## src/rtl/reg_xfer_sequencer.sv

```systemverilog
// reg_xfer_sequencer: expands LOAD/MOVE/SWAP/NOP commands into single-cycle register bank strobes
module reg_xfer_sequencer #(
  parameter int DATA_W  = 16,
  parameter int ADDR_W  = 3,
  parameter int SCRATCH = 7
) (
  input  logic              clk,
  input  logic              rst,
  input  logic              cmd_valid,
  output logic              cmd_ready,
  input  logic [1:0]        cmd_op,
  input  logic [ADDR_W-1:0] cmd_src,
  input  logic [ADDR_W-1:0] cmd_dest,
  input  logic [DATA_W-1:0] cmd_data,
  output logic [ADDR_W-1:0] rf_src,
  output logic [ADDR_W-1:0] rf_dest,
  output logic              rf_move,
  output logic              rf_in,
  output logic [DATA_W-1:0] rf_data,
  output logic              busy,
  output logic              done,
  output logic              err
);
  localparam logic [1:0] OP_LOAD = 2'b01, OP_MOVE = 2'b10, OP_SWAP = 2'b11;
  localparam logic [ADDR_W-1:0] SCR = ADDR_W'(SCRATCH);
  typedef enum logic [2:0] {IDLE, S1, S2, S3, FIN} state_t;
  state_t state, state_n;
  logic [1:0] op_q, op;
  logic [ADDR_W-1:0] src_q, dest_q, src, dest, src_n, dest_n;
  logic [DATA_W-1:0] data_q, data, data_n;
  logic accept, bad, move_n, in_n;
  // Outputs are registered from the next state, so the accepting edge uses the live command fields.
  always_comb begin
    accept = cmd_valid && cmd_ready;
    op = accept ? cmd_op : op_q;
    src = accept ? cmd_src : src_q;
    dest = accept ? cmd_dest : dest_q;
    data = accept ? cmd_data : data_q;
    bad = op == OP_SWAP && (src == SCR || dest == SCR);
    state_n = state == IDLE ? (!accept ? IDLE : (op != 2'b00 && !bad) ? S1 : FIN)
            : state == S1   ? (op == OP_SWAP ? S2 : FIN)
            : state == S2   ? S3
            : state == S3   ? FIN
            : IDLE;
    move_n = (state_n == S1 && op != OP_LOAD) || state_n == S2 || state_n == S3;
    in_n = state_n == S1 && op == OP_LOAD;
    src_n = state_n == S1 ? (op == OP_LOAD ? '0 : src)
          : state_n == S2 ? dest
          : state_n == S3 ? SCR
          : '0;
    dest_n = state_n == S1 ? (op == OP_SWAP ? SCR : dest)
           : state_n == S2 ? src
           : state_n == S3 ? dest
           : '0;
    data_n = in_n ? data : '0;
  end
  always_ff @(posedge clk) begin
    if (rst) begin
      state <= IDLE;
      cmd_ready <= 1'b1;
      busy <= 1'b0;
      done <= 1'b0;
      err <= 1'b0;
      rf_move <= 1'b0;
      rf_in <= 1'b0;
      rf_src <= '0;
      rf_dest <= '0;
      rf_data <= '0;
      op_q <= '0;
      src_q <= '0;
      dest_q <= '0;
      data_q <= '0;
    end else begin
      state <= state_n;
      cmd_ready <= state_n == IDLE;
      busy <= state_n != IDLE;
      done <= state_n == FIN;
      err <= state_n == FIN && bad;
      rf_move <= move_n;
      rf_in <= in_n;
      rf_src <= src_n;
      rf_dest <= dest_n;
      rf_data <= data_n;
      if (accept) begin
        op_q <= cmd_op;
        src_q <= cmd_src;
        dest_q <= cmd_dest;
        data_q <= cmd_data;
      end
    end
  end
endmodule

```

## config.mk

```make
export PLATFORM = asap7
export DESIGN_NAME = reg_xfer_sequencer
export DESIGN_NICKNAME = d
export VERILOG_FILES = /design/src/rtl/reg_xfer_sequencer.sv
export SDC_FILE = /design/constraint.sdc
export NUM_CORES = 1
export LEC_CHECK = 0
export BUFFER_PORTS_ARGS = -buffer_cell BUFx2_ASAP7_75t_R
export CORE_ASPECT_RATIO = 0.6
export CORE_UTILIZATION = 50
export CORNER = WC
export CTS_CLUSTER_SIZE = 16
export DETAILED_ROUTE_END_ITERATION = 7
export PLACE_DENSITY_LB_ADDON = 0.3
export SLEW_MARGIN = 15
export SYNTH_ARGS = -nofsm -noshare
export SYNTH_HDL_FRONTEND = slang
export SYNTH_SLANG_ARGS = --single-unit
```

## constraint.sdc

```tcl
# times in ps, capacitances in fF
create_clock -name clk -period 378 [get_ports clk]
set_input_delay 56.7 -clock clk [delete_from_list [all_inputs] [get_ports clk]]
set_output_delay 56.7 -clock clk [all_outputs]
set_load 2 [all_outputs]
```

## asap7_excerpts/config.mk

```make
# Some lines of asap7/config.mk
# The design's config.mk overrides what is set with ?=.
export DONT_USE_CELLS          = *x1p*_ASAP7* *xp*_ASAP7*
export DONT_USE_CELLS          += SDF* ICG*
export IO_PLACER_H             ?= M4
export IO_PLACER_V             ?= M5
export MIN_ROUTING_LAYER       ?= M2
export MIN_CLK_ROUTING_LAYER   ?= M4
export MAX_ROUTING_LAYER       ?= M7
```

## asap7_excerpts/tech.lef

```lef
# Some lines of asap7/lef/asap7_tech_1x_201209.lef
LAYER M1
  TYPE ROUTING ;
  DIRECTION VERTICAL ;
  PITCH 0.036 ;
  WIDTH 0.018 ;
END M1
LAYER M2
  TYPE ROUTING ;
  DIRECTION HORIZONTAL ;
  WIDTH 0.018 ;
  PITCH 0.045 0.036 ;
END M2
LAYER M3
  TYPE ROUTING ;
  DIRECTION VERTICAL ;
  PITCH 0.036 ;
  WIDTH 0.018 ;
END M3
LAYER M4
  TYPE ROUTING ;
  DIRECTION HORIZONTAL ;
  PITCH 0.048 ;
  WIDTH 0.024 ;
END M4
LAYER M5
  TYPE ROUTING ;
  DIRECTION VERTICAL ;
  PITCH 0.048 ;
  WIDTH 0.024 ;
END M5
LAYER M6
  TYPE ROUTING ;
  DIRECTION HORIZONTAL ;
  PITCH 0.064 ;
  WIDTH 0.032 ;
END M6
LAYER M7
  TYPE ROUTING ;
  DIRECTION VERTICAL ;
  PITCH 0.064 ;
  WIDTH 0.032 ;
  TYPE ROUTING ;
  DIRECTION VERTICAL ;
END M7
# Some lines of asap7/lef/asap7sc7p5t_28_R_1x_220121a.lef
SITE asap7sc7p5t
  CLASS CORE ;
  SIZE 0.054 BY 0.270 ;
END asap7sc7p5t
```

## asap7_excerpts/setRC.tcl

```tcl
# Some lines of asap7/setRC.tcl
# Resistance in kohm and capacitance in fF, per um of wire. Final timing uses extracted values instead.
set_layer_rc -layer M2 -resistance 4.62311E-02 -capacitance 1.84542E-01
set_layer_rc -layer M3 -resistance 3.63251E-02 -capacitance 1.53955E-01
set_layer_rc -layer M4 -resistance 2.03083E-02 -capacitance 1.89434E-01
set_layer_rc -layer M5 -resistance 1.93005E-02 -capacitance 1.71593E-01
set_layer_rc -layer M6 -resistance 1.18619E-02 -capacitance 1.76146E-01
set_layer_rc -layer M7 -resistance 1.25311E-02 -capacitance 1.47030E-01
set_wire_rc -signal -resistance 3.23151E-02 -capacitance 1.73323E-01
set_wire_rc -clock -resistance 5.13971E-02 -capacitance 1.44549E-01
```

## asap7_excerpts/cells.lib

```liberty
/* Excerpt of the cell library that the flow read, with its values unchanged. It holds, for a
   selection of cell families, the type with the most total area after synthesis of the first run.
   Some cells of the worst setup path after synthesis of the first run are included. Some of that
   path's arcs have their delay table, in full. Units and nominal conditions, the same in each file,
   are given once. Everything else is left out. */
/* asap7/lib/NLDM/asap7sc7p5t_INVBUF_RVT_SS_nldm_220122.lib.gz */
library (asap7sc7p5t_INVBUF_RVT_SS_nldm_211120) {
  delay_model : table_lookup;
  capacitive_load_unit (1,ff);
  leakage_power_unit : "1pW";
  time_unit : "1ps";
  voltage_unit : "1V";
  nom_temperature : 100;
  nom_voltage : 0.63;
  operating_conditions (PVT_0P63V_100C) {
    process : 1;
    temperature : 100;
    voltage : 0.63;
  }
  lu_table_template (delay_template_7x7_x1) {
    variable_1 : input_net_transition;
    variable_2 : total_output_net_capacitance;
  }
  cell (BUFx12f_ASAP7_75t_R) {
    area : 0.26244;
    pin (Y) {
      direction : output;
      function : "A";
      timing () {
        related_pin : "A";
        timing_sense : positive_unate;
        timing_type : combinational;
        cell_rise (delay_template_7x7_x1) {
          index_1 ("5, 10, 20, 40, 80, 160, 320");
          index_2 ("5.76, 11.52, 23.04, 46.08, 92.16, 184.32, 368.64");
          values ( \
            "20.9181, 24.8557, 31.7963, 44.8584, 70.4563, 121.402, 223.122", \
            "22.8209, 26.7596, 33.6961, 46.7635, 72.3666, 123.319, 225.032", \
            "26.4584, 30.3715, 37.3318, 50.3473, 75.9606, 126.935, 228.668", \
            "32.95, 36.8993, 43.8158, 56.9376, 82.5666, 133.532, 235.264", \
            "42.113, 46.1799, 53.2984, 66.4738, 92.1066, 143.016, 244.75", \
            "54.9534, 59.3618, 66.6964, 79.9182, 105.558, 156.542, 258.21", \
            "72.1665, 77.2751, 85.1705, 98.586, 124.202, 175.113, 277.101" \
          );
        }
      }
    }
    pin (A) {
      direction : input;
      capacitance : 2.17579;
      rise_capacitance : 2.17579;
      fall_capacitance : 2.17482;
    }
  }
  cell (BUFx2_ASAP7_75t_R) {
    area : 0.0729;
    leakage_power () {
      value : 1885.9;
    }
    pin (Y) {
      direction : output;
      function : "A";
    }
    pin (A) {
      direction : input;
      capacitance : 0.5065;
      rise_capacitance : 0.5065;
      fall_capacitance : 0.506375;
    }
  }
  cell (INVx3_ASAP7_75t_R) {
    area : 0.0729;
    pin (Y) {
      direction : output;
      function : "!A";
      timing () {
        related_pin : "A";
        timing_sense : negative_unate;
        timing_type : combinational;
        cell_rise (delay_template_7x7_x1) {
          index_1 ("5, 10, 20, 40, 80, 160, 320");
          index_2 ("1.44, 2.88, 5.76, 11.52, 23.04, 46.08, 92.16");
          values ( \
            "7.89883, 11.0951, 17.2875, 29.6614, 54.2702, 103.538, 201.881", \
            "9.6285, 12.7958, 19.0848, 31.4124, 56.0521, 105.197, 203.59", \
            "12.6526, 16.4988, 22.6516, 35.0887, 59.7013, 108.839, 207.188", \
            "16.6741, 22.0196, 30.0672, 42.6919, 67.225, 116.441, 214.339", \
            "21.7425, 29.1648, 40.5314, 56.9898, 82.3563, 130.745, 229.26", \
            "28.1855, 38.4913, 54.226, 77.2966, 110.864, 160.448, 259.1", \
            "36.462, 50.1739, 71.7124, 103.946, 150.707, 218.588, 320.473" \
          );
        }
      }
    }
    pin (A) {
      direction : input;
      capacitance : 1.64217;
      rise_capacitance : 1.64217;
      fall_capacitance : 1.6398;
    }
  }
}
/* asap7/lib/NLDM/asap7sc7p5t_OA_RVT_SS_nldm_211120.lib.gz */
library (asap7sc7p5t_OA_RVT_SS_nldm_211120) {
  cell (OA211x2_ASAP7_75t_R) {
    area : 0.11664;
    leakage_power () {
      value : 2244.72;
    }
    pin (Y) {
      direction : output;
      function : "(A1 * B * C) + (A2 * B * C)";
    }
    pin (A1) {
      direction : input;
      capacitance : 0.452518;
      rise_capacitance : 0.450054;
      fall_capacitance : 0.452518;
    }
    pin (A2) {
      direction : input;
      capacitance : 0.481403;
      rise_capacitance : 0.481403;
      fall_capacitance : 0.480953;
    }
    pin (B) {
      direction : input;
      capacitance : 0.364942;
      rise_capacitance : 0.364942;
      fall_capacitance : 0.359935;
    }
    pin (C) {
      direction : input;
      capacitance : 0.375156;
      rise_capacitance : 0.375156;
      fall_capacitance : 0.368269;
    }
  }
}
/* asap7/lib/NLDM/asap7sc7p5t_SEQ_RVT_SS_nldm_220123.lib */
library (asap7sc7p5t_SEQ_RVT_SS_nldm_220123) {
  cell (DFFHQNx1_ASAP7_75t_R) {
    area : 0.2916;
    leakage_power () {
      value : 3148.24;
    }
    pin (QN) {
      direction : output;
      function : "IQN";
    }
    pin (CLK) {
      direction : input;
      capacitance : 0.446638;
      rise_capacitance : 0.446567;
      fall_capacitance : 0.446638;
    }
    pin (D) {
      direction : input;
      capacitance : 0.524726;
      rise_capacitance : 0.524726;
      fall_capacitance : 0.518657;
    }
    ff (IQN,IQNN) {
      clocked_on : "CLK";
      next_state : "!D";
    }
  }
}
/* asap7/lib/NLDM/asap7sc7p5t_SIMPLE_RVT_SS_nldm_211120.lib.gz */
library (asap7sc7p5t_SIMPLE_RVT_SS_nldm_211120) {
  cell (NAND2x1_ASAP7_75t_R) {
    area : 0.08748;
    leakage_power () {
      value : 1019.9;
    }
    pin (Y) {
      direction : output;
      function : "(!A) + (!B)";
    }
    pin (A) {
      direction : input;
      capacitance : 0.924899;
      rise_capacitance : 0.924899;
      fall_capacitance : 0.89242;
    }
    pin (B) {
      direction : input;
      capacitance : 0.924444;
      rise_capacitance : 0.924352;
      fall_capacitance : 0.924444;
    }
  }
}
```

---- Word level (Yosys, flattened, before mapping) ----
Index checks and enable logic that the tools add are counted.
Widths: inputs -> output; s select.
word-level totals
  input port bits ......................... 27
  output and inout port bits .............. 28
  bits in registers ....................... 55
operators by class
  equal/unequal tests ..................... 12
  mux-type cells .......................... 19
  reduce and logical (&&, ||, !) cells .... 15
  bitwise gates (word level) .............. 1
operators by type and width
  cell                number
  $mux 3              17
  $mux 16             1
  $eq 3x2->1 const B  4
  $eq 3x3->1 const B  3
  $eq 3x1->1 const B  2
  $logic_and 1x1->1   6
  $logic_not 3->1     2
  $logic_or 1x1->1    3
  $reduce_bool 3->1   1
  $eq 2x1->1 const B  1
  $eq 2x2->1 const B  1
  $mux 2              1
  $ne 2x1->1 const B  1
  $reduce_bool 2->1   1
  $reduce_or 2->1     1
  $logic_not 1->1     1
  $not 1->1           1

---- Logic depth before layout (Yosys ltp) ----
Gate-level depths: netlist of the first run.
  word-level depth ........................ 14
  mapped depth ............................ 8
  mapped depth without buffers ............ 6

---- Worst setup path after synthesis of the first run ----
Ideal clock, no wire load.
  kind .................................... register to register
  start ................................... register cmd_ready
  end ..................................... register rf_data[6]
  required time ........................... 350.7 ps
  buffers on the path ..................... 3
  path slack .............................. -27.4 ps
  arrival ................................. 378.1 ps
  stages on the path, launching flop included .. 8
  clock period less this slack ............ 405.4 ps
  library setup time ...................... 27.3 ps
  path through ............................ DFFHQNx1 > INVx3 > BUFx12f > AND5x1 > AND4x2 > BUFx4f > OA211x2 > BUFx3
on the way
  word-level cells in the longest chain between the ends .. 14
RTL lines
  element                    RTL line  RTL
  from (decl)                10        output logic cmd_ready,
  from (signal assigned)     60        cmd_ready <= 1'b1;
  from (signal assigned)     75        cmd_ready <= state_n == IDLE;
  $logic_and 1x1->1 (*)      34        accept = cmd_valid && cmd_ready;
  $mux 3                     --
  $eq 3x3->1                 39        bad = op == OP_SWAP && (src == SCR || dest == SCR);
  $logic_or 1x1->1           39
  $logic_and 1x1->1          39
  $logic_not 1->1            40        state_n = state == IDLE ? (!accept ? IDLE : (op != 2'b00 && !bad) ? S1 : FIN)
  $logic_and 1x1->1          40
  $mux 3 (3 in series)       40
  $eq 3x1->1                 46        in_n = state_n == S1 && op == OP_LOAD;
  $logic_and 1x1->1          46
  $not 1->1 (no line)        --
  $reduce_or 2->1 (no line)  --
  to (signal assigned)       83        rf_data <= data_n;
  to (decl)                  19        output logic [DATA_W-1:0] rf_data,
Mark *: on every way between the ends. The rest lies on a longest branch, timed or not.
A chain may end at the register's enable or synchronous reset.

---- Worst setup path in the final report of the first run ----
  start ................................... register cmd_ready
  end ..................................... register done
on the way
  word-level cells in the longest chain between the ends .. 11
RTL lines
  element                RTL line  RTL
  $logic_and 1x1->1 (*)  34
  $mux 3                 --
  $eq 3x3->1             39
  $logic_or 1x1->1       39
  $logic_and 1x1->1      39
  $logic_not 1->1        40
  $logic_and 1x1->1      40
  $mux 3 (2 in series)   40
  $mux 3 (*)             40
  $eq 3x3->1 (*)         77        done <= state_n == FIN;
  to (signal assigned)   62        done <= 1'b0;
  to (signal assigned)   77
  to (decl)              21        output logic done,
Marks and branches as above.

---- Cells and area after synthesis of the first run, for the excerpt's cell types ----
instances and area
  cell type         number  area of all instances (µm²)
  DFFHQNx1          54      15.746
  OA211x2           40      4.666
  BUFx2             34      2.479
  NAND2x1           24      2.100
  BUFx12f           1       0.262
  INVx3             1       0.073
  other types (23)  106     8.763
  total             260     34.088

---- Cell delays on the worst setup path before layout of the first run ----
Ideal clock, no wire load.
launch
  kind .................................... register to register
  launch clock arrival .................... 0.0 ps
arcs
  cell type  timing arc  edges       input transition (ps)  fanout  output load (fF)  arc delay (ps)
  DFFHQNx1   CLK->QN     rise->fall  0.0                    2       2.19              82.3
  INVx3      A->Y        fall->rise  47.9                   4       5.07              30.0
  BUFx12f    A->Y        rise->rise  36.1                   10      7.66              33.0
  AND5x1     B->Y        rise->rise  17.0                   4       1.83              64.0
  AND4x2     B->Y        rise->rise  41.4                   8       3.50              68.7
  BUFx4f     A->Y        rise->rise  41.4                   10      3.81              37.5
  OA211x2    B->Y        rise->rise  20.4                   1       0.59              39.2
  BUFx3      A->Y        rise->rise  16.7                   1       0.52              23.5
at the end point
  arrival ................................. 378.1 ps
  required time ........................... 350.7 ps
  path slack .............................. -27.4 ps

==> results_tabular.tex, run 1 <==
\begin{tabular}{lr}
\hline
Metric & Value \\
\hline
\multicolumn{2}{l}{\textbf{Worst hold path}} \\
Worst Hold Class & in2reg \\
Cell count of the worst hold path & 2 \\
Worst hold path startpoint & cmd\_data[3] \\
Capture endpoint of the worst hold path & rf\_data[3]\$\_SDFF\_PP0\_ \\
\multicolumn{2}{l}{\textbf{STA}} \\
Worst-case headroom to the max-slew limit & 65.0\% \\
Final sum of negative setup slack & -180 ps \\
Worst-case clock skew & 10.9 ps \\
Hold slack & 8.87 ps \\
Transition time at the pin with the least slew margin & 112 ps \\
Part of the cycle the worst path needs & 106\% \\
Min Tclk post-route & 401 ps \\
Hold Vio Cnt, Final & 0 \\
Unrepaired setup endpoints after global routing & true \\
Slew Limit Fails & 0 \\
Final setup violating endpoints & 9 \\
Timing-limited maximum frequency & 2490 MHz \\
Final critical-path setup slack & -23.1 ps \\
\multicolumn{2}{l}{\textbf{Critical path}} \\
Cells on worst reg2reg path & 7 \\
Critical path class & reg2reg \\
Max Fanout on Critical Path & 6 \\
Launch instance of the worst register-to-register path & cmd\_ready\$\_SDFF\_PP1\_ \\
CP Capture Type & flop \\
Type of origin of the critical path & flop \\
Worst EP required & 446 ps \\
Endpoint of the lowest-slack register-to-register path & done\$\_SDFF\_PP0\_ \\
Worst reg2reg setup slack & -23 ps \\
Crit path arrival time & 469 ps \\
\multicolumn{2}{l}{\textbf{Logic synthesis}} \\
Fraction of synthesized cell area taken by the top area cell type & 46.2\% \\
Post-synthesis sequential area ratio & 46.2\% \\
Avg Synthesized Cell Area & 0.131 sq um \\
Leading post-synthesis cells by cell area & DFFHQNx1 (46\%), OA211x2 (14\%), BUFx2 (7.3\%) \\
Post-synth net total & 287 \\
Netlist area before placement & 34.1 sq um \\
Library cell with the largest summed area after synthesis & DFFHQNx1 \\
Share of async-settable or async-resettable flops after synthesis & 0\% \\
Warnings from Yosys & 1 \\
Most used DFF post-synth & DFFHQNx1 \\
Cells after Synth & 260 \\
Post-synthesis register bit count & 54 \\
Post-synth cell types & 29 \\
\multicolumn{2}{l}{\textbf{Routing}} \\
Post-detailed-route wirelength per cell & 1.61 microns \\
Routed M2 length & 258 microns \\
Length of the first detailed-routing pass in iterations & 3 \\
Routed wl M4 & 60 microns \\
Vias & 2212 \\
Number of routed nets with antenna violations & 0 \\
Drt first-iter violations & 85 \\
Number of vias per cell after detailed routing & 6.32 \\
Detailed-routed wire length on M3 & 218 microns \\
Total Wirelength & 562 microns \\
Detailed-route DRC error count & 0 \\
\multicolumn{2}{l}{\textbf{Cells and area}} \\
Layout Utilization & 59.0\% \\
Proportion of layout cells with a drive suffix above 1 & 50.3\% \\
Filler cell count in the final layout & 341 \\
Multi-input combinational cell area & 12.9 sq um \\
Count of nets after finishing & 331 \\
Most frequent cells in the layout & BUFx2 (77), DFFHQNx1 (54), OA211x2 (40) \\
Storage cell area & 15.7 sq um \\
Total inserted antenna cells & 0 \\
Total non-filler cell area in the finished layout & 38.8 sq um \\
Commonest non-fill, non-tap cell in the layout & BUFx2 \\
Area growth syn-to-layout & 13.7\% \\
\multicolumn{2}{l}{\textbf{Global routing}} \\
Tot GR Track Use & 6.32\% \\
Largest net degree at the start of global routing & 34 \\
First-pass GRT wire length & 867 microns \\
Remaining global-route overflow & 0 \\
Via count of the first global-routing pass & 2031 \\
\multicolumn{2}{l}{\textbf{Clock network}} \\
Sinks on Clock Net & 54 \\
Root buffer cell & BUFx2 \\
Latest clock arrival within the worst-skew pair & 86 ps \\
CTS H-tree lvls & 2 \\
Maximum buffer depth of the clock tree & 2 \\
Number of clock buffers inserted by TritonCTS & 5 \\
CTS tree & done \\
Post-CTS clock slew at the launch and capture registers of the worst setup and hold paths & 71 ps \\
\multicolumn{2}{l}{\textbf{Place}} \\
Port Buffer Count & 54 \\
Gp weighted congestion & 0.516 \\
Standard cell area after detailed placement & 37.4 sq um \\
Total half-perimeter wirelength after legalization and detailed placement & 411 microns \\
\multicolumn{2}{l}{\textbf{Floorplanning}} \\
I/O pin total & 55 \\
Die Footprint & 106 sq um \\
\# rows & 23 \\
Width of the chip & 12.7 microns \\
Starting utilization of the core area & 51.9\% \\
DIE HEIGHT & 8.40 microns \\
Core outline area & 65.7 sq um \\
\multicolumn{2}{l}{\textbf{Outcome}} \\
Run status & finished, violations left \\
Violations in the final reports & setup timing \\
\multicolumn{2}{l}{\textbf{Power}} \\
Power per cell area & 6560 nW/um\^{}2 \\
Leakage power figure & 492 nW \\
Internal portion of total power & 0.000185 W \\
Relative contribution of sequential cells to total power & 58.4\% \\
Share of power burned in the clock network & 21.4\% \\
Switching share of total power & 27.0\% \\
Total Power & 0.000254 W \\
Share of power burned in combinational logic & 20.2\% \\
Maximum vdd drop & 3430 uV \\
Sw Pwr & 0.0000686 W \\
\multicolumn{2}{l}{\textbf{Job}} \\
Number of maximum-capacitance violations & 0 \\
\hline
\end{tabular}
==> worst max-delay path by stage <==
stage                          from                endpoint  slack [ps]  cells past startpoint
6_report       cmd_ready$_SDFF_PP1_         done$_SDFF_PP0_         -23                      7
5_1_grt        cmd_ready$_SDFF_PP1_         done$_SDFF_PP0_         -30                      7
4_1_cts        cmd_ready$_SDFF_PP1_    rf_src[0]$_SDFF_PP0_         -22                      6
3_5_place_dp   cmd_ready$_SDFF_PP1_   rf_data[9]$_SDFF_PP0_         -19                      6
3_3_place_gp   cmd_ready$_SDFF_PP1_  rf_data[10]$_SDFF_PP0_         -16                      6
2_1_floorplan  cmd_ready$_SDFF_PP1_  rf_data[10]$_SDFF_PP0_         -15                      7
==> final cells by class <==
class | instances | share of cell area, %
Multi-Input combinational cell | 122 | 33.4
Tap cell | 46 | 3.46
Clock buffer | 6 | 1.24
Timing Repair inverter | 1 | 0.150
Timing Repair Buffer | 83 | 16.7
Inverter | 37 | 4.25
Sequential cell | 54 | 40.6
Clock inverter | 1 | 0.188
==> critical path, cell delays in order (launching register included) <==
cell and delay (ps):
DFFHQNx1 114, BUFx3 41, OR4x1 50, AO221x1 44, AO21x2 47, BUFx3 36, AO21x1 35, AOI21x1 18
==> stage by stage <==
stage               cells  worst slack [ps]
floorplan             260             -14.7
global route          350             -30.4
CTS                   344             -22.2
global placement      335             -15.8
detailed placement    335             -18.7
finish                350             -23.1
==> registers in the layout, indices dropped and copies added (netlist names) <==
name and flops:
busy 1, cmd_ready 1, data_q 16, dest_q 3
done 1, err 1, op_q 2, rf_data 16
rf_dest 3, rf_in 1, rf_move 1, rf_src 3
src_q 3, state 2
==> cell families after synthesis <==
kind of cell	count (synthesis)	synth area share [%]
buf+inv	86	17.1
flops	54	46.2
simple gates	57	15.5
compound gates	63	21.2
==> metal layers <==
| layer | part of all wire (%) | global-route usage [%] | vias up |
|---|---|---|---|
| M1 | - | - | 924 |
| M5 | 4.3 | 2.41 | 0 |
| M4 | 11 | 2.91 | 32 |
| M2 | 46 | 15.5 | 1124 |
| M7 | 0 | 0 | - |
| M3 | 39 | 10.4 | 132 |
| M6 | 0 | 0 | 0 |
==> cells in the mapped netlist, drive strengths merged, types with 3 or more instances <==
master  instances
AND3            5
AND2            4
AND4            3
AO22            3
INV            37
NOR2            7
AOI21           6
OR2             3
OA211          40
OR3             5
BUF            49
AND5            3
DFFHQN         54
NAND2          25
AO21           11
==> power by group through the flow <==
stage	registers (W)	logic, W	clock network, W
after floorplan	0.000154	0.0000420	0
after global placement	0.000154	0.0000483	0
after detailed placement	0.000154	0.0000486	0
after CTS	0.000149	0.0000498	0.0000553
after global routing	0.000149	0.0000541	0.0000589
final	0.000148	0.0000514	0.0000544
==> what timing repair did <==
| item | in CTS | in global routing |
|---|---|---|
| setup buffers | 1 | 4 |
| cloned | 1 | 2 |
| pin swaps | 22 | 4 |
| endpoints found under the hold margin | 0 | 0 |
| resized for setup | 5 | 4 |
| endpoints found under the setup margin | 35 | 36 |
| hold buffers | 0 | 0 |
No activity file was read; power rests on OpenSTA's default activity.
==> inputs of run 2 (changes only) <==
--- a/constraint.sdc
+++ b/constraint.sdc
@@ -4,2 +4,2 @@
 set_output_delay 56.7 -clock clk [all_outputs]
-set_load 2 [all_outputs]
+set_load 0.5 [all_outputs]
==> results_tabular.tex, run 2 (same netlist as run 1, synthesis figures left out) <==
\begin{tabular}{lr}
\hline
Metric & Value \\
\hline
\multicolumn{2}{l}{\textbf{Routing}} \\
Length of the first detailed-routing pass in iterations & 3 (unchanged) \\
Total Wirelength & 565 microns (+0.53\%) \\
Drt first-iter violations & 51 (-40\%) \\
Number of vias per cell after detailed routing & 6.26 (-0.91\%) \\
Detailed-route DRC error count & 0 (unchanged) \\
Post-detailed-route wirelength per cell & 1.60 microns (-0.60\%) \\
Vias & 2217 (+0.23\%) \\
Number of routed nets with antenna violations & 0 (unchanged) \\
\multicolumn{2}{l}{\textbf{Floorplanning}} \\
I/O pin total & 55 (unchanged) \\
Die Footprint & 106 sq um (unchanged) \\
Starting utilization of the core area & 51.9\% (unchanged) \\
Width of the chip & 12.7 microns (unchanged) \\
DIE HEIGHT & 8.40 microns (unchanged) \\
\# rows & 23 (unchanged) \\
Core outline area & 65.7 sq um (unchanged) \\
\multicolumn{2}{l}{\textbf{Clock network}} \\
Number of clock buffers inserted by TritonCTS & 5 (unchanged) \\
Sinks on Clock Net & 54 (unchanged) \\
Root buffer cell & BUFx2 \\
CTS tree & done \\
Post-CTS clock slew at the launch and capture registers of the worst setup and hold paths & 72 ps (about the same) \\
Maximum buffer depth of the clock tree & 2 (unchanged) \\
CTS H-tree lvls & 2 (unchanged) \\
Latest clock arrival within the worst-skew pair & 87 ps (about the same) \\
\multicolumn{2}{l}{\textbf{Cells and area}} \\
Filler cell count in the final layout & 358 (+5.0\%) \\
Count of nets after finishing & 334 (+0.91\%) \\
Commonest non-fill, non-tap cell in the layout & BUFx2 \\
Proportion of layout cells with a drive suffix above 1 & 51.0\% (+0.65 points) \\
Most frequent cells in the layout & BUFx2 (85), DFFHQNx1 (54), OA211x2 (40) \\
Registers with the most flip-flops & data\_q: 16 flops, rf\_data: 16 flops \\
Area growth syn-to-layout & 14.2\% \\
Count of non-filler cells in the finished layout & 354 (+1.1\%) \\
Total inserted antenna cells & 0 (unchanged) \\
\multicolumn{2}{l}{\textbf{Critical path}} \\
Library cell contributing the largest single delay on the critical path & DFFHQNx1 \\
Crit path arrival time & 490 ps (+21 ps) \\
CP Capture Type & flop \\
Max Fanout on Critical Path & 7 (+1) \\
Worst EP required & 468 ps (+23 ps) \\
Type of origin of the critical path & flop \\
Cell chain of the critical path & BUFx2 > OR4x1 > AO221x1 > AO21x2 > OA211x2 > AO22x2 \\
Critical path class & reg2reg \\
Delay of the slowest cell on the worst path & 104 ps (-10 ps) \\
\multicolumn{2}{l}{\textbf{STA}} \\
Worst-case headroom to the max-slew limit & 71.9\% (+6.9 points) \\
Transition time at the pin with the least slew margin & 89.9 ps (-22.2 ps) \\
Unrepaired setup endpoints after global routing & true \\
Worst-case clock skew & 10.5 ps (-0.391 ps) \\
Part of the cycle the worst path needs & 106\% (-0.44 points) \\
Final setup violating endpoints & 23 (+14) \\
Final sum of negative setup slack & -197 ps (-17.8 ps) \\
Min Tclk post-route & 399 ps (-1.65 ps) \\
Hold Vio Cnt, Final & 0 (unchanged) \\
Final critical-path setup slack & -21.4 ps (+1.65 ps) \\
Timing-limited maximum frequency & 2500 MHz (+0.41\%) \\
Slew Limit Fails & 0 (unchanged) \\
\multicolumn{2}{l}{\textbf{Outcome}} \\
Violations in the final reports & setup timing \\
Run status & finished, violations left \\
\multicolumn{2}{l}{\textbf{Worst hold path}} \\
Worst Hold Class & in2reg \\
\multicolumn{2}{l}{\textbf{Power}} \\
Power per cell area & 6610 nW/um\^{}2 (+0.79\%) \\
Leakage power figure & 492 nW (about the same) \\
Maximum vdd drop & 3770 uV (+9.9\%) \\
\multicolumn{2}{l}{\textbf{Global routing}} \\
Largest net degree at the start of global routing & 28 (-18\%) \\
Via count of the first global-routing pass & 2062 (+1.5\%) \\
Tot GR Track Use & 6.61\% (+0.29 points) \\
Remaining global-route overflow & 0 (unchanged) \\
First-pass GRT wire length & 895 microns (+3.2\%) \\
\multicolumn{2}{l}{\textbf{Job}} \\
Number of maximum-capacitance violations & 0 (unchanged) \\
\multicolumn{2}{l}{\textbf{Place}} \\
Port Buffer Count & 54 (unchanged) \\
Total half-perimeter wirelength after legalization and detailed placement & 413 microns (+0.54\%) \\
Number of cells after detailed placement & 336 (+0.30\%) \\
Gp weighted congestion & 0.525 (+1.7\%) \\
\hline
\end{tabular}
## run 2: per-stage QoR
stage	power (W)	worst slack, ps	hold WS, ps	cell area, sq um	util (%)
final	0.000257	-21.4	8.01	38.9	59.2
after global routing	0.000266	-32.7	0.125	38.9	59.2
after CTS	0.000258	-18.8	3.80	38.3	58.3
after detailed placement	0.000200	-15.5	109	37.4	57.0
after global placement	0.000200	-7.82	106	37.4	57.0
after floorplan	0.000194	-13.0	88.1	34.3	-
## run 2: worst paths after layout
| kind | to | slack (ps) | startpoint | cells past startpoint |
|---|---|---|---|---|
| setup reg to reg | rf_src[0]$_SDFF_PP0_ | -21 | cmd_ready$_SDFF_PP1_ | 6 |
| hold reg to reg | dest_q[0]$_SDFF_PP0_ | 109 | dest_q[0]$_SDFF_PP0_ | 2 |
| hold / removal | rf_data[11]$_SDFF_PP0_ | 8 | cmd_data[11] | 2 |
| setup / recovery | rf_src[0]$_SDFF_PP0_ | -21 | cmd_ready$_SDFF_PP1_ | 6 |
## run 2: critical path: cells and delay by family (launching register included)
| family | cells | cell delay [ps] |
|---|---|---|
| buf+inv | 1 | 40 |
| simple gates | 1 | 50 |
| flops | 1 | 104 |
| compound gates | 4 | 208 |
## run 2: layer usage
metal	GRT usage (%)	wire, microns	vias to the layer above
M7	0	0	-
M6	0	0	0
M5	3.03	31	0
M4	2.98	53	40
M3	11.0	232	128
M2	15.7	248	1121
M1	-	-	928
## run 2: layout make-up
class / instances / area (sq um) / share of cell area, %
Sequential cell: 54 / 15.7 / 40.4
Timing Repair Buffer: 88 / 6.68 / 17.2
Clock inverter: 1 / 0.102 / 0.262
Multi-Input combinational cell: 121 / 12.8 / 32.9
Inverter: 37 / 1.65 / 4.23
Tap cell: 46 / 1.34 / 3.45
Clock buffer: 7 / 0.598 / 1.54
## run 2: where the power goes
part	internal (W)	switching [W]	total [W]
Combinational	0.0000248	0.0000235	0.0000486
Sequential	0.000144	0.00000425	0.000149
Clock	0.0000197	0.0000405	0.0000603
Total	0.000189	0.0000683	0.000257
## run 2: timing repair
item / 4_1_cts / 5_1_grt
endpoints found under the setup margin: 33 / 33
hold buffers: 0 / 8
pin swaps: 1 / 8
hold endpoints to repair: 0 / 15
cloned: 1 / 0
setup buffers: 1 / 0
gates resized for setup: 1 / 1
==> inputs of run 3 (changes only) <==
RECOVER_POWER = 100   (was default)
==> results_tabular.tex, run 3 (same netlist as run 1, synthesis figures left out) <==
\begin{tabular}{lr}
\hline
Metric & Value \\
\hline
\multicolumn{2}{l}{\textbf{Outcome}} \\
Run status & finished, violations left \\
Violations in the final reports & setup timing \\
\multicolumn{2}{l}{\textbf{Clock network}} \\
Sinks on Clock Net & 54 (unchanged) \\
Number of clock buffers inserted by TritonCTS & 5 (unchanged) \\
CTS H-tree lvls & 2 (unchanged) \\
Latest clock arrival within the worst-skew pair & 86 ps (about the same) \\
Maximum buffer depth of the clock tree & 2 (unchanged) \\
Post-CTS clock slew at the launch and capture registers of the worst setup and hold paths & 73 ps (about the same) \\
Root buffer cell & BUFx2 \\
CTS tree & done \\
\multicolumn{2}{l}{\textbf{Routing}} \\
Post-detailed-route wirelength per cell & 1.59 microns (-0.53\%) \\
Length of the first detailed-routing pass in iterations & 4 (+1) \\
Number of routed nets with antenna violations & 0 (unchanged) \\
Detailed-route DRC error count & 0 (unchanged) \\
Total Wirelength & 562 microns (-0.53\%) \\
Vias & 2231 (+0.63\%) \\
Drt first-iter violations & 50 (-2.0\%) \\
Number of vias per cell after detailed routing & 6.30 (+0.63\%) \\
\multicolumn{2}{l}{\textbf{Floorplanning}} \\
DIE HEIGHT & 8.40 microns (unchanged) \\
I/O pin total & 55 (unchanged) \\
Width of the chip & 12.7 microns (unchanged) \\
Starting utilization of the core area & 51.9\% (unchanged) \\
Core outline area & 65.7 sq um (unchanged) \\
Die Footprint & 106 sq um (unchanged) \\
\# rows & 23 (unchanged) \\
\multicolumn{2}{l}{\textbf{Worst hold path}} \\
Cell count of the worst hold path & 2 (unchanged) \\
Capture endpoint of the worst hold path & rf\_data[10]\$\_SDFF\_PP0\_ \\
Worst Hold Class & in2reg \\
Worst hold path startpoint & cmd\_data[10] \\
\multicolumn{2}{l}{\textbf{STA}} \\
Slew Limit Fails & 0 (unchanged) \\
Hold Vio Cnt, Final & 0 (unchanged) \\
Transition time at the pin with the least slew margin & 89.2 ps (-0.670 ps) \\
Min Tclk post-route & 399 ps (+0.0236 ps) \\
Worst-case clock skew & 10.4 ps (-0.113 ps) \\
Part of the cycle the worst path needs & 106\% (about the same) \\
Timing-limited maximum frequency & 2500 MHz (about the same) \\
Final critical-path setup slack & -21.4 ps (-0.0236 ps) \\
Unrepaired setup endpoints after global routing & true \\
Worst-case headroom to the max-slew limit & 72.1\% (+0.21 points) \\
Final sum of negative setup slack & -221 ps (-23.6 ps) \\
Final setup violating endpoints & 30 (+30\%) \\
\multicolumn{2}{l}{\textbf{Critical path}} \\
Launch instance of the worst register-to-register path & cmd\_ready\$\_SDFF\_PP1\_ \\
Worst EP required & 468 ps (about the same) \\
Max Fanout on Critical Path & 7 (unchanged) \\
Type of origin of the critical path & flop \\
Cells on worst reg2reg path & 6 (unchanged) \\
Critical path class & reg2reg \\
Crit path arrival time & 490 ps (about the same) \\
CP Capture Type & flop \\
Library cell contributing the largest single delay on the critical path & DFFHQNx1 \\
Endpoint of the lowest-slack register-to-register path & rf\_src[0]\$\_SDFF\_PP0\_ \\
Cell chain of the critical path & BUFx2 > OR4x1 > AO221x1 > AO21x2 > OA211x2 > AO22x2 \\
Worst reg2reg setup slack & -21 ps (about the same) \\
Delay of the slowest cell on the worst path & 104 ps (about the same) \\
\multicolumn{2}{l}{\textbf{Place}} \\
Total half-perimeter wirelength after legalization and detailed placement & 413 microns (unchanged) \\
Standard cell area after detailed placement & 37.4 sq um (unchanged) \\
Port Buffer Count & 54 (unchanged) \\
Gp weighted congestion & 0.525 (unchanged) \\
Pre-CTS setup slack & -15.5 ps (unchanged) \\
\multicolumn{2}{l}{\textbf{Global routing}} \\
Tot GR Track Use & 6.61\% (unchanged) \\
Largest net degree at the start of global routing & 28 (unchanged) \\
Via count of the first global-routing pass & 2062 (unchanged) \\
Remaining global-route overflow & 0 (unchanged) \\
First-pass GRT wire length & 895 microns (unchanged) \\
\multicolumn{2}{l}{\textbf{Cells and area}} \\
Proportion of layout cells with a drive suffix above 1 & 50.6\% (-0.32 points) \\
Layout Utilization & 59.2\% (about the same) \\
Most frequent cells in the layout & BUFx2 (85), DFFHQNx1 (54), OA211x2 (40) \\
Total inserted antenna cells & 0 (unchanged) \\
Area growth syn-to-layout & 14.2\% (about the same) \\
Count of nets after finishing & 334 (unchanged) \\
Total non-filler cell area in the finished layout & 38.9 sq um (about the same) \\
Registers with the most flip-flops & data\_q: 16 flops, rf\_data: 16 flops \\
Commonest non-fill, non-tap cell in the layout & BUFx2 \\
\multicolumn{2}{l}{\textbf{Job}} \\
Number of maximum-capacitance violations & 0 (unchanged) \\
\multicolumn{2}{l}{\textbf{Power}} \\
Leakage power figure & 491 nW (-0.18\%) \\
Power per cell area & 6620 nW/um\^{}2 (+0.11\%) \\
Maximum vdd drop & 3770 uV (about the same) \\
\hline
\end{tabular}
run 3: report_power, final:
part           leakage, nW  internal [W]  switching (W)
registers              145      0.000144     0.00000425
clock network         10.3     0.0000198      0.0000408
logic                  336     0.0000247      0.0000235
total                  491      0.000189      0.0000685
run 3: repair_timing:
item / in CTS / in global routing
endpoints found under the hold margin: 0 / 15
endpoints found under the setup margin: 33 / 33
hold buffers: 0 / 8
setup buffers: 1 / 0
resized for setup: 1 / 1
pin swaps: 1 / 8
cloned: 1 / 0
run 3: layout make-up:
class / count / area (sq um)
clock buffers: 7 / 0.598
clock inverters: 1 / 0.102
fillers: 357 / 26.8
inverters: 37 / 1.65
multi-input cells: 121 / 12.8
flip-flops and latches: 54 / 15.7
well taps: 46 / 1.34
repair buffers: 88 / 6.68
run 3: metrics by stage:
stage | total power (W) | cells | hold WS [ps]
CTS | 0.000258 | 346 | 3.80
global route | 0.000265 | 354 | 0.125
floorplan | 0.000194 | 260 | 88.1
global placement | 0.000200 | 336 | 106
finish | 0.000258 | 354 | 7.86
detailed placement | 0.000200 | 336 | 109
run 3: critical path, delay by kind of cell, from the launching register on:
kind                   cells  cell delay, ps
AO/OA/AOI/OAI              4             208
AND/OR/NAND/NOR            1              50
buffers and inverters      1              40
flip-flops                 1             104
run 3: worst max-delay path by stage:
| stage | endpoint | cells past startpoint | start |
|---|---|---|---|
| 6_report | rf_src[0]$_SDFF_PP0_ | 6 | cmd_ready$_SDFF_PP1_ |
| 5_1_grt | rf_dest[2]$_SDFF_PP0_ | 7 | cmd_ready$_SDFF_PP1_ |
| 4_1_cts | rf_src[0]$_SDFF_PP0_ | 6 | cmd_ready$_SDFF_PP1_ |
| 3_5_place_dp | rf_dest[2]$_SDFF_PP0_ | 7 | cmd_ready$_SDFF_PP1_ |
| 3_3_place_gp | rf_dest[1]$_SDFF_PP0_ | 7 | cmd_valid |
| 2_1_floorplan | rf_data[10]$_SDFF_PP0_ | 7 | cmd_ready$_SDFF_PP1_ |
run 3: routing by layer:
layer | track usage (%) | vias to the layer above | routed length (microns)
M7 | 0 | - | 0
M2 | 15.7 | 1140 | 249
M5 | 3.03 | 0 | 31
M3 | 11.0 | 123 | 231
M1 | - | 928 | -
M4 | 2.98 | 40 | 51
M6 | 0 | 0 | 0
